## src/rtl/div_unit.sv

```systemverilog
// rtl/div_unit.sv - iterative 32-bit restoring divider for DIV/DIVU/REM/REMU
module div_unit (
   input  logic        clk,
   input  logic        rst,
   input  logic        start,
   input  logic [1:0]  op,
   input  logic [31:0] dividend,
   input  logic [31:0] divisor,
   output logic        busy,
   output logic        done,
   output logic [31:0] result
);

   typedef enum logic [1:0] {
      S_IDLE = 2'd0,
      S_CALC = 2'd1,
      S_FIX  = 2'd2,
      S_DONE = 2'd3
   } state_t;

   state_t      state_q, state_d;
   logic [1:0]  op_q, op_d;
   logic [31:0] rem_q, rem_d;
   logic [31:0] quo_q, quo_d;
   logic [31:0] dvs_q, dvs_d;
   logic [31:0] result_q, result_d;
   logic [5:0]  cnt_q, cnt_d;
   logic        neg_quo_q, neg_quo_d;
   logic        neg_rem_q, neg_rem_d;
   logic        special_q, special_d;

   logic        is_signed;
   logic        div_zero;
   logic        overflow;
   logic [31:0] abs_a;
   logic [31:0] abs_b;
   logic [32:0] shifted;
   logic [32:0] trial;
   logic [31:0] quo_fix;
   logic [31:0] rem_fix;
   logic [31:0] fix_val;

   // Operand decode, one restoring step, and sign correction of the finished result
   always_comb begin
      is_signed = ~op[0];
      div_zero  = (divisor == 32'd0);
      overflow  = is_signed && (dividend == 32'h8000_0000) && (divisor == 32'hFFFF_FFFF);
      // 0x80000000 negates to itself, which is the correct unsigned magnitude
      abs_a     = (is_signed && dividend[31]) ? (32'd0 - dividend) : dividend;
      abs_b     = (is_signed && divisor[31])  ? (32'd0 - divisor)  : divisor;
      // Remainder can reach 33 bits after the shift; bit 32 of the difference is the borrow
      shifted   = {rem_q, quo_q[31]};
      trial     = shifted - {1'b0, dvs_q};
      // Special-case values were preloaded in final form and bypass negation
      quo_fix   = (!special_q && !op_q[0] && neg_quo_q) ? (32'd0 - quo_q) : quo_q;
      rem_fix   = (!special_q && !op_q[0] && neg_rem_q) ? (32'd0 - rem_q) : rem_q;
      fix_val   = op_q[1] ? rem_fix : quo_fix;
   end

   // Next-state and datapath update for the IDLE/CALC/FIX/DONE sequence
   always_comb begin
      state_d   = state_q;
      op_d      = op_q;
      rem_d     = rem_q;
      quo_d     = quo_q;
      dvs_d     = dvs_q;
      result_d  = result_q;
      cnt_d     = cnt_q;
      neg_quo_d = neg_quo_q;
      neg_rem_d = neg_rem_q;
      special_d = special_q;
      case (state_q)
         S_IDLE: begin
            if (start) begin
               op_d = op;
               if (div_zero) begin
                  quo_d     = 32'hFFFF_FFFF;
                  rem_d     = dividend;
                  special_d = 1'b1;
                  state_d   = S_FIX;
               end else if (overflow) begin
                  quo_d     = 32'h8000_0000;
                  rem_d     = 32'd0;
                  special_d = 1'b1;
                  state_d   = S_FIX;
               end else begin
                  quo_d     = abs_a;
                  rem_d     = 32'd0;
                  dvs_d     = abs_b;
                  neg_quo_d = is_signed && (dividend[31] ^ divisor[31]);
                  neg_rem_d = dividend[31];
                  cnt_d     = 6'd32;
                  special_d = 1'b0;
                  state_d   = S_CALC;
               end
            end
         end
         S_CALC: begin
            rem_d = trial[32] ? shifted[31:0] : trial[31:0];
            quo_d = {quo_q[30:0], ~trial[32]};
            cnt_d = cnt_q - 6'd1;
            if (cnt_q == 6'd1) begin
               state_d = S_FIX;
            end
         end
         S_FIX: begin
            result_d = fix_val;
            state_d  = S_DONE;
         end
         S_DONE: begin
            state_d = S_IDLE;
         end
         default: begin
            state_d = S_IDLE;
         end
      endcase
   end

   // State and datapath registers with asynchronous clear
   always_ff @(posedge clk or posedge rst) begin
      if (rst) begin
         state_q   <= S_IDLE;
         op_q      <= 2'd0;
         rem_q     <= 32'd0;
         quo_q     <= 32'd0;
         dvs_q     <= 32'd0;
         result_q  <= 32'd0;
         cnt_q     <= 6'd0;
         neg_quo_q <= 1'b0;
         neg_rem_q <= 1'b0;
         special_q <= 1'b0;
      end else begin
         state_q   <= state_d;
         op_q      <= op_d;
         rem_q     <= rem_d;
         quo_q     <= quo_d;
         dvs_q     <= dvs_d;
         result_q  <= result_d;
         cnt_q     <= cnt_d;
         neg_quo_q <= neg_quo_d;
         neg_rem_q <= neg_rem_d;
         special_q <= special_d;
      end
   end

   assign busy   = (state_q != S_IDLE);
   assign done   = (state_q == S_DONE);
   assign result = result_q;

endmodule

```

## config.mk

```make
export PLATFORM = asap7
export DESIGN_NAME = div_unit
export DESIGN_NICKNAME = d
export VERILOG_FILES = /design/src/rtl/div_unit.sv
export SDC_FILE = /design/constraint.sdc
export NUM_CORES = 1
export LEC_CHECK = 0
export ABC_AREA = 0
export BUFFER_PORTS_ARGS = -buffer_cell BUFx2_ASAP7_75t_R
export CORE_MARGIN = 1.2
export CORE_UTILIZATION = 40
export CORNER = TC
export CTS_CLUSTER_SIZE = 16
export DETAILED_ROUTE_END_ITERATION = 10
export GPL_ROUTABILITY_DRIVEN = 1
export PLACE_DENSITY = 0.66
export SYNTH_ARGS = -nofsm -noshare
export SYNTH_HDL_FRONTEND = slang
export SYNTH_SLANG_ARGS = --single-unit
```

## constraint.sdc

```tcl
# times in ps, capacitances in fF
create_clock -name clk -period 500 [get_ports clk]
set_input_delay 50 -clock clk [delete_from_list [all_inputs] [get_ports clk]]
set_output_delay 50 -clock clk [all_outputs]
set_load 1 [all_outputs]
```

==> impl_metrics.yaml, run 1 <==
global_route:
  global_route.usage.total_pct: 9.390
  overflow: 0
  m3_track_usage_gr_pct: 17.82
  grt_start_max_net_pins: 79
  wire_length_of_the_first_global_routing_pass_mm: 7.014
  grt_util_m4_pct: 2.271
  top_usage_layer: "M2"
  globalRoutem2Util_pct: 24.22
  first_global_vias: 12465
clock_tree:
  cts-buffers-inserted: 17
  cts-root-to-sink-buffers: 2
  path_clk_slew_ps: 13
  insertion_delay_ps: 81
  tritoncts: "done"
  numClockSinks: 141
  postCtsSetupBuffers: 0
  cts_root_buf: "BUFx8_ASAP7_75t_R"
  h-tree-depth: 4
place:
  gpl_wtd_cong: 0.5800
  place.port_buffers: 102
  hpwl_dp_mm: 3.665
drt:
  1st_iter_drt_viols: 298
  avgViaCountPerCell: 7.960
  drt_wl_total_mm: 4.585
  postRouteAntennaNets: 0
  post_drt_wl_per_cell_um: 2.535
  firstDrtPassIters: 4
  drc: 0
  dr_total_vias: 14400
timing:
  min_period_ps: 485.7
  worst_slew_pin_slew_ps: 197.0
  post_route_fraction_of_the_period_consumed_by_the_critical_path_pct: 97.13
  rsz0062_at_grt: "false"
  clock-skew-final_ps: 6.725
  timing.max_slew.rel_slack_pct: 38.44
  max_freq_ghz: 2.059
  timing_hold_violations_final: 0
  finalSetupViolCount: 0
  fin_tns_setup_ps: 0
  finalMaxSlewViolations: 0
cells_and_area:
  final_nets: 1710
  layout-drive-gt1-share_pct: 43.61
  fin_util_pct: 45.69
  antenna_cells: 0
  areaGrowthSynthToFinish_pct: 11.83
floorplan:
  rows: 79
  core_footprint_um2: 461.9
  die_area_um2: 581.7
  boundaryPins: 103
  floorplan.die.width_um: 24.12
  initial_core_util_pct: 40.85
  die_h_um: 24.12
synthesis:
  ys_top_cells_by_area: "DFFASRHQNx1_ASAP7_75t_R 28%, XNOR2x2_ASAP7_75t_R 12%, OA21x2_ASAP7_75t_R 8.6%"
  synth.top_cell.area_share_pct: 28.33
  yosys.area.top_type: "DFFASRHQNx1_ASAP7_75t_R"
  synthFlopType: "DFFASRHQNx1_ASAP7_75t_R"
  seq_area_frac_synth_pct: 28.33
  synth.cell_area_um2: 188.7
  yosys_register_bits: 141
  syn-instance-count: 1420
  yosysMostFrequentCell: "OA21x2_ASAP7_75t_R"
  yosysUniqueCellTypes: 50
  post_synth_most_frequent_cells: "159 x OA21x2_ASAP7_75t_R, 147 x AO21x1_ASAP7_75t_R, 141 x DFFASRHQNx1_ASAP7_75t_R"
  async_flop_share_pct: 100.0
  yosys_warnings: 1
  post_synth.cell_area_avg_um2: 0.1329
status:
  status: "finished, final reports clean"
critical_path:
  timing.critical_path.from_type: "flop"
  critical_path.cell_chain: "FAx1 -> MAJx2 -> OA211x2 -> OA21x2 -> AO21x2 -> AO22x2 -> OR3x1 -> NAND2x1 -> AND4x1 -> OA31x2"
  worstPathArrival_ps: 549
  timing.reg2reg.setup_slack_ps: 14
  crit_path_max_fanout: 11
  crit_path_end_kind: "flop"
  data_required_time_at_the_worst_endpoint_ps: 563
  worst_path_max_delay_cell: "DFFASRHQNx1_ASAP7_75t_R"
  worst-setup-path-type: "reg2reg"
  critPathMaxStageDelay_ps: 88
power_and_ir_drop:
  totalPowerFinal_mw: 3.557
  vdd_drop_max_mv: 6.584
  power_density_nw_per_um2: 16860
  p_leak_nw: 157.4
worst_hold_path:
  worstHoldPathType: "in2async"
flow_run:
  cap_violations: 0
## timing repair
| action | in CTS | in global routing |
|---|---|---|
| endpoints found under the hold margin | 3 | 0 |
| resized for setup | 0 | 0 |
| hold buffers | 3 | 0 |
## through the flow
| step | hold slack (ps) | cells | instance area, um2 | setup slack [ps] |
|---|---|---|---|---|
| floorplan | 47.22 | 1560 | 194.8 | 39.87 |
| global placement | 57.90 | 1776 | 203.7 | 21.97 |
| detailed placement | 58.60 | 1776 | 203.7 | 18.15 |
| CTS | 4.886 | 1809 | 211.0 | 12.01 |
| global route | 5.168 | 1809 | 211.0 | 0.1998 |
| finish | 2.743 | 1809 | 211.0 | 14.33 |
## layout make-up
| class | instances | area [um2] |
|---|---|---|
| Clock buffer | 27 | 6.867 |
| Fill cell | 2327 | 250.9 |
| Sequential cell | 141 | 53.45 |
| Tap cell | 158 | 4.607 |
| Tie cell | 141 | 6.167 |
| Clock inverter | 3 | 0.2479 |
| Multi-Input combinational cell | 1101 | 123.7 |
| Timing Repair Buffer | 151 | 12.03 |
| Inverter | 87 | 3.995 |
## placed cells by master, fill, tap and decap left out, types with 10 or more instances in the layout
cell type                  n
OA21x2_ASAP7_75t_R       159
AO21x1_ASAP7_75t_R       147
DFFASRHQNx1_ASAP7_75t_R  141
TIEHIx1_ASAP7_75t_R      141
XNOR2x2_ASAP7_75t_R      136
BUFx2_ASAP7_75t_R        108
AND2x2_ASAP7_75t_R        83
NAND2x1_ASAP7_75t_R       82
INVx1_ASAP7_75t_R         79
AND3x1_ASAP7_75t_R        69
OR3x1_ASAP7_75t_R         54
XOR2x2_ASAP7_75t_R        44
BUFx3_ASAP7_75t_R         42
OAI21x1_ASAP7_75t_R       41
OA211x2_ASAP7_75t_R       41
AOI21x1_ASAP7_75t_R       31
OR2x2_ASAP7_75t_R         27
AND4x1_ASAP7_75t_R        25
AO221x1_ASAP7_75t_R       23
MAJx2_ASAP7_75t_R         18
BUFx16f_ASAP7_75t_R       16
AO22x1_ASAP7_75t_R        15
XNOR2x1_ASAP7_75t_R       15
NOR2x1_ASAP7_75t_R        14
OR4x1_ASAP7_75t_R         12
OR5x1_ASAP7_75t_R         11
AO32x1_ASAP7_75t_R        10
## critical path, delay by kind of cell (launching register included)
| family | cells | cell delay [ps] |
|---|---|---|
| AND/OR/NAND/NOR | 3 | 136 |
| AO/OA/AOI/OAI | 5 | 159 |
| adder cells (fa/ha/maj) | 2 | 83 |
| flip-flops | 1 | 88 |
## sequential cells by signal, indices dropped and copies added (netlist names)
signal     cells
rem_q         32
op_q           2
quo_q         32
neg_rem_q      1
state_q        2
special_q      1
result        32
dvs_q         32
neg_quo_q      1
cnt_q          6
## final timing paths
check / start / end / cells past startpoint
max in group asynchronous: rst / dvs_q[8] / 3
max: rem_q[0] / rem_q[0] / 10
min in group clk: dividend[22] / rem_q[22] / 3
min reg2reg: result[11] / result[11] / 1
min: rst / quo_q[23] / 2
max reg2reg: rem_q[0] / rem_q[0] / 10
## routing by layer
metal / up-vias / share of wire [%] / wire length (um)
M7: - / 0 / 0
M6: 0 / 0 / 0
M5: 0 / 1.9 / 88
M4: 66 / 9.7 / 443
M3: 838 / 47 / 2134
M2: 8203 / 42 / 1918
M1: 5293 / - / -
## cells by family after synthesis
logic type      share of synthesized area [%]
simple gates                            19.59
compound gates                          27.89
other cells                           0.02318
buf+inv                                 6.120
fa+ha+maj                               1.360
xor+xnor                                16.69
flops                                   28.33
## power breakdown
part	internal [mW]	leakage, nW	switching, mW
combinational	1.24	121	1.06
clock	0.287	10.9	0.147
sequential	0.592	25.1	0.231
total	2.12	157	1.44
(Power assumes the default switching activity.)
==> inputs of run 2 (changes only) <==
--- a/config.mk
+++ b/config.mk
@@ -10,6 +10,7 @@
 export CORE_MARGIN = 1.2
 export CORE_UTILIZATION = 40
 export CORNER = TC
+export CTS_BUF_LIST = BUFx4_ASAP7_75t_R
 export CTS_CLUSTER_SIZE = 16
 export DETAILED_ROUTE_END_ITERATION = 10
 export GPL_ROUTABILITY_DRIVEN = 1
==> run 2 against run 1 <==
Net effect: worst setup slack better by 2.1 ps; global-route usage is essentially flat; maximum frequency rose by 0.44%; sequential power shrank 0.6%; cell area is 2.0% lower; worst hold slack improved by 0.71 ps; utilization shrank 0.92 points; total power decreased by 6.7%; critical path depth is 2 higher.
==> impl_metrics.yaml, run 2 (synthesized netlist as in run 1, its figures left out) <==
global_route:
  overflow: 0
  grt_start_max_net_pins: 79
  wire_length_of_the_first_global_routing_pass_mm: 6.991
  global_route.usage.total_pct: 9.355
  first_global_vias: 12430
power_and_ir_drop:
  totalPowerFinal_mw: 3.317
  power_density_nw_per_um2: 16040
  p_leak_nw: 149.8
  vdd_drop_max_mv: 5.019
timing:
  finalMaxSlewViolations: 0
  finalSetupViolCount: 0
  rsz0062_at_grt: "false"
  worst_slew_pin_slew_ps: 193.8
  timing.max_slew.rel_slack_pct: 39.44
  hold_ws_ps: 3.458
  post_route_fraction_of_the_period_consumed_by_the_critical_path_pct: 96.70
  timing_hold_violations_final: 0
  max_freq_ghz: 2.068
  fin_tns_setup_ps: 0
  clock-skew-final_ps: 7.253
  min_period_ps: 483.5
clock_tree:
  tritoncts: "done"
  numClockSinks: 141
  cts_root_buf: "BUFx4_ASAP7_75t_R"
  cts_repair_resize_count: 0
  cts-root-to-sink-buffers: 2
  path_clk_slew_ps: 24
  cts-buffers-inserted: 17
  insertion_delay_ps: 80
  h-tree-depth: 4
worst_hold_path:
  worstHoldPathType: "in2async"
drt:
  dr_total_vias: 14367
  post_drt_wl_per_cell_um: 2.520
  drc: 0
  1st_iter_drt_viols: 290
  drt_wl_total_mm: 4.564
  postRouteAntennaNets: 0
  firstDrtPassIters: 4
  avgViaCountPerCell: 7.933
critical_path:
  timing.reg2reg.setup_slack_ps: 16
  data_required_time_at_the_worst_endpoint_ps: 560
  critical_path.cell_chain: "INVx1 -> AND2x2 -> FAx1 -> MAJx2 -> OA211x2 -> OA21x2 -> AO21x2 -> AO22x2 -> OR3x1 -> NAND2x1 -> AND4x1 -> OA31x2"
  worstSetupEndpoint: "rem_q[0]"
  worstPathArrival_ps: 544
  critical_path.reg2reg.endpoint: "rem_q[0]"
  crit_path_end_kind: "flop"
  reg2reg_depth: 12
  crit_path_max_fanout: 11
  worst-setup-path-type: "reg2reg"
  critPathMaxStageDelay_ps: 65
  timing.critical_path.from_type: "flop"
  worst_path_max_delay_cell: "DFFASRHQNx1_ASAP7_75t_R"
  worst_setup_path_startpoint: "dvs_q[0]"
  critical_path.reg2reg.startpoint: "dvs_q[0]"
floorplan:
  core_footprint_um2: 461.9
  floorplan.die.width_um: 24.12
  boundaryPins: 103
  initial_core_util_pct: 40.85
  rows: 79
  die_h_um: 24.12
  die_area_um2: 581.7
flow_run:
  cap_violations: 0
cells_and_area:
  areaGrowthSynthToFinish_pct: 9.582
  most_common_cell_after_layout_fill_and_taps_aside: "OA21x2_ASAP7_75t_R"
  layout-drive-gt1-share_pct: 43.68
  leading_cell_types_in_the_layout_fill_and_taps_excluded: "159 x OA21x2_ASAP7_75t_R, 147 x AO21x1_ASAP7_75t_R, 141 x DFFASRHQNx1_ASAP7_75t_R, 141 x TIEHIx1_ASAP7_75t_R, 136 x XNOR2x2_ASAP7_75t_R"
  final_nets: 1712
  antenna_cells: 0
place:
  place.port_buffers: 102
  gpl_wtd_cong: 0.5800
  hpwl_dp_mm: 3.665
status:
  status: "finished, final reports clean"
## run 2: cell count changes in the layout (fill, tap and decap cells not counted), sizes merged
cell  previous run  this run
INV             90        97
BUF            178       173
## run 2: worst min path at each step
stage | to | cells after the start
finish | quo_q[23] | 2
global route | rem_q[22] | 3
CTS | rem_q[22] | 3
detailed placement | result[11] | 1
global placement | result[11] | 1
floorplan | special_q | 1
## run 2: routing by layer
| metal | track usage, % | part of all wire [%] | wire [um] |
|---|---|---|---|
| M5 | 1.504 | 1.7 | 78 |
| M7 | 0 | 0 | 0 |
| M4 | 2.370 | 9.7 | 444 |
| M2 | 24.20 | 42 | 1925 |
| M3 | 17.70 | 46 | 2115 |
| M6 | 0 | 0 | 0 |
## run 2: power by group
part           switching (mW)  internal, mW
Combinational            1.06          1.24
Clock                   0.120        0.0770
Sequential              0.230         0.588
Total                    1.41          1.91
## run 2: timing repair
action,in CTS,in global routing
endpoints found under the hold margin,3,0
setup buffers,0,2
setup endpoints to repair,0,1
hold buffers,3,0
## run 2: per-stage QoR
step                worst slack (ps)  util (%)  std cells  cell area (um2)
floorplan                      39.87         -       1560            194.8
global placement               21.97     44.10       1776            203.7
detailed placement             18.15     44.10       1776            203.7
CTS                            15.40     44.73       1809            206.6
global route                   3.258     44.77       1811            206.8
finish                         16.48     44.77       1811            206.8
## run 2: layout make-up
class                           count  area, um2
Clock buffer                       20      2.041
Clock inverter                     10     0.6561
Fill cell                        2372      255.1
Inverter                           87      3.995
Multi-Input combinational cell   1101      123.7
Sequential cell                   141      53.45
Tap cell                          158      4.607
Tie cell                          141      6.167
Timing Repair Buffer              153      12.20
## run 2: worst max-delay path: cells and delay by family, from the launching register on
family          cells  cell delay, ps
flops               1              65
buf+inv             1              17
fa+ha+maj           2              62
compound gates      5             159
simple gates        4             160
==> inputs of run 3 (changes only) <==
--- a/config.mk
+++ b/config.mk
@@ -6,15 +6,15 @@
 export NUM_CORES = 1
 export LEC_CHECK = 0
 export ABC_AREA = 0
-export BUFFER_PORTS_ARGS = -buffer_cell BUFx2_ASAP7_75t_R
 export CORE_MARGIN = 1.2
 export CORE_UTILIZATION = 40
 export CORNER = TC
 export CTS_BUF_LIST = BUFx4_ASAP7_75t_R
 export CTS_CLUSTER_SIZE = 16
 export DETAILED_ROUTE_END_ITERATION = 10
+export DONT_BUFFER_PORTS = 1
 export GPL_ROUTABILITY_DRIVEN = 1
-export PLACE_DENSITY = 0.66
+export PLACE_DENSITY = 0.64
 export SYNTH_ARGS = -nofsm -noshare
 export SYNTH_HDL_FRONTEND = slang
 export SYNTH_SLANG_ARGS = --single-unit
==> run 3 against run 2 <==
Net effect: utilization down 0.13 points; die area did not move; final cell count decreased by 0.50%; largest cell class unchanged; largest power group unchanged; highest routed layer unchanged.
==> impl_metrics.yaml, run 3 (synthesized netlist as in run 1, its figures left out) <==
floorplan:
  core_footprint_um2: 461.9
  die_area_um2: 581.7
  boundaryPins: 103
  floorplan.die.width_um: 24.12
  rows: 79
  initial_core_util_pct: 40.85
  die_h_um: 24.12
clock_tree:
  numClockSinks: 141
  tritoncts: "done"
  cts_repair_resize_count: 0
  path_clk_slew_ps: 25
  h-tree-depth: 4
  insertion_delay_ps: 81
  cts-root-to-sink-buffers: 2
  cts_root_buf: "BUFx4_ASAP7_75t_R"
  cts-buffers-inserted: 17
power_and_ir_drop:
  swShare_pct: 42.81
  power.sequential.fraction_pct: 24.4
  power.clock.fraction_pct: 6.1
  vdd_drop_max_mv: 4.982
  power.net_switching_mw: 1.424
  power_density_nw_per_um2: 16130
  p_leak_nw: 149.4
  combPwrFrac_pct: 69.4
  cellInternalPower_mw: 1.902
critical_path:
  crit_path_end_kind: "flop"
  critical_path.cell_chain: "INVx3 -> OA211x2 -> AO21x1 -> OR4x1 -> AO21x1 -> AO32x1 -> OR3x1 -> NAND2x1 -> AND4x1 -> OA31x2"
  worstPathArrival_ps: 529
  timing.critical_path.from_type: "flop"
  timing.critical_path.mode_cell: "AO21x1_ASAP7_75t_R"
  data_required_time_at_the_worst_endpoint_ps: 563
  critPathMaxStageDelay_ps: 92
  worst-setup-path-type: "reg2reg"
  reg2reg_depth: 10
  worst_path_max_delay_cell: "DFFASRHQNx1_ASAP7_75t_R"
  crit_path_max_fanout: 8
global_route:
  overflow: 0
  grt_start_max_net_pins: 78
  first_global_vias: 12429
  global_route.usage.total_pct: 9.988
  wire_length_of_the_first_global_routing_pass_mm: 7.322
flow_run:
  cap_violations: 0
timing:
  timing_hold_violations_final: 0
  rsz0062_at_grt: "false"
  finalMaxSlewViolations: 0
  hold_ws_ps: 4.474
  worst_slew_pin_slew_ps: 267.4
  post_route_fraction_of_the_period_consumed_by_the_critical_path_pct: 93.18
  clock-skew-final_ps: 7.320
  min_period_ps: 465.9
  finalSetupViolCount: 0
  timing.max_slew.rel_slack_pct: 16.44
  min_setup_slack_post_route_ps: 34.12
  fin_tns_setup_ps: 0
  max_freq_ghz: 2.146
drt:
  drc: 0
  avgViaCountPerCell: 8.086
  m3_wirelength_mm: 2.202
  drt_wl_total_mm: 4.915
  post_drt_wl_per_cell_um: 2.728
  postRouteAntennaNets: 0
  1st_iter_drt_viols: 394
  m4_wirelength_um: 599
  wl_m2_mm: 1.994
  firstDrtPassIters: 4
  dr_total_vias: 14571
place:
  place.port_buffers: 0
  placedCellCount: 1694
  hpwl_dp_mm: 3.760
  gpl_wtd_cong: 0.6057
  pre_cts_ws_ps: 43.81
cells_and_area:
  antenna_cells: 0
  finalNonFillerCells: 1802
  leading_cell_types_in_the_layout_fill_and_taps_excluded: "159 x OA21x2_ASAP7_75t_R, 147 x AO21x1_ASAP7_75t_R, 141 x DFFASRHQNx1_ASAP7_75t_R, 141 x TIEHIx1_ASAP7_75t_R, 136 x XNOR2x2_ASAP7_75t_R"
  areaGrowthSynthToFinish_pct: 9.272
  most_common_cell_after_layout_fill_and_taps_aside: "OA21x2_ASAP7_75t_R"
  final_nets: 1703
  layout-drive-gt1-share_pct: 43.37
worst_hold_path:
  worstHoldPathType: "in2async"
status:
  status: "finished, final reports clean"
[run 3: worst max-delay path: cells and delay by family, from the launching register on]
| family | cells | cell delay, ps |
|---|---|---|
| and+or+nand+nor | 4 | 172 |
| AOI/OAI and AO/OA | 5 | 159 |
| DFF | 1 | 92 |
| buffers and inverters | 1 | 22 |
[run 3: layout make-up]
class | count | area, um2
Sequential cell | 141 | 53.45
Timing Repair Buffer | 144 | 11.58
Clock buffer | 18 | 1.837
Fill cell | 2370 | 255.7
Clock inverter | 12 | 0.9040
Tap cell | 158 | 4.607
Tie cell | 141 | 6.167
Multi-Input combinational cell | 1101 | 123.7
Inverter | 87 | 3.995
[run 3: metal layers]
metal | part of all wire [%] | track usage [%] | vias up
M3 | 45 | 18.39 | 1071
M5 | 2.4 | 1.981 | 0
M7 | 0 | 0 | -
M2 | 41 | 25.61 | 8121
M6 | 0 | 0 | 0
M4 | 12 | 3.087 | 102
M1 | - | - | 5277
[run 3: stage by stage]
step	power (mW)	instance area [um2]	util [%]
after floorplan	2.838	194.8	-
after global placement	3.078	197.8	42.82
after detailed placement	3.092	197.8	42.82
after CTS	3.311	205.8	44.55
after global routing	3.446	206.2	44.64
final	3.327	206.2	44.64
[run 3: path summary, 6_finish.rpt]
kind                              end  slack, ps         start
setup / recovery             rem_q[0]         34     rem_q[22]
hold / removal             result[23]          4           rst
setup reg to reg             rem_q[0]         34     rem_q[22]
hold reg to reg            result[21]         57    result[21]
max in group asynchronous    cnt_q[1]        362           rst
min in group clk            rem_q[20]          6  dividend[20]
[run 3: repair_timing]
action / 4_1_cts / 5_1_grt
endpoints found under the setup margin: 0 / 0
setup buffers: 0 / 0
hold buffers: 72 / 6
endpoints found under the hold margin: 157 / 18
[run 3: power by group through the flow]
stage	clock network, mW	logic (mW)	registers (mW)
final	0.204	2.31	0.813
after global routing	0.216	2.40	0.827
after CTS	0.205	2.30	0.810
after detailed placement	0	2.27	0.821
after global placement	0	2.26	0.818
after floorplan	0	2.07	0.763
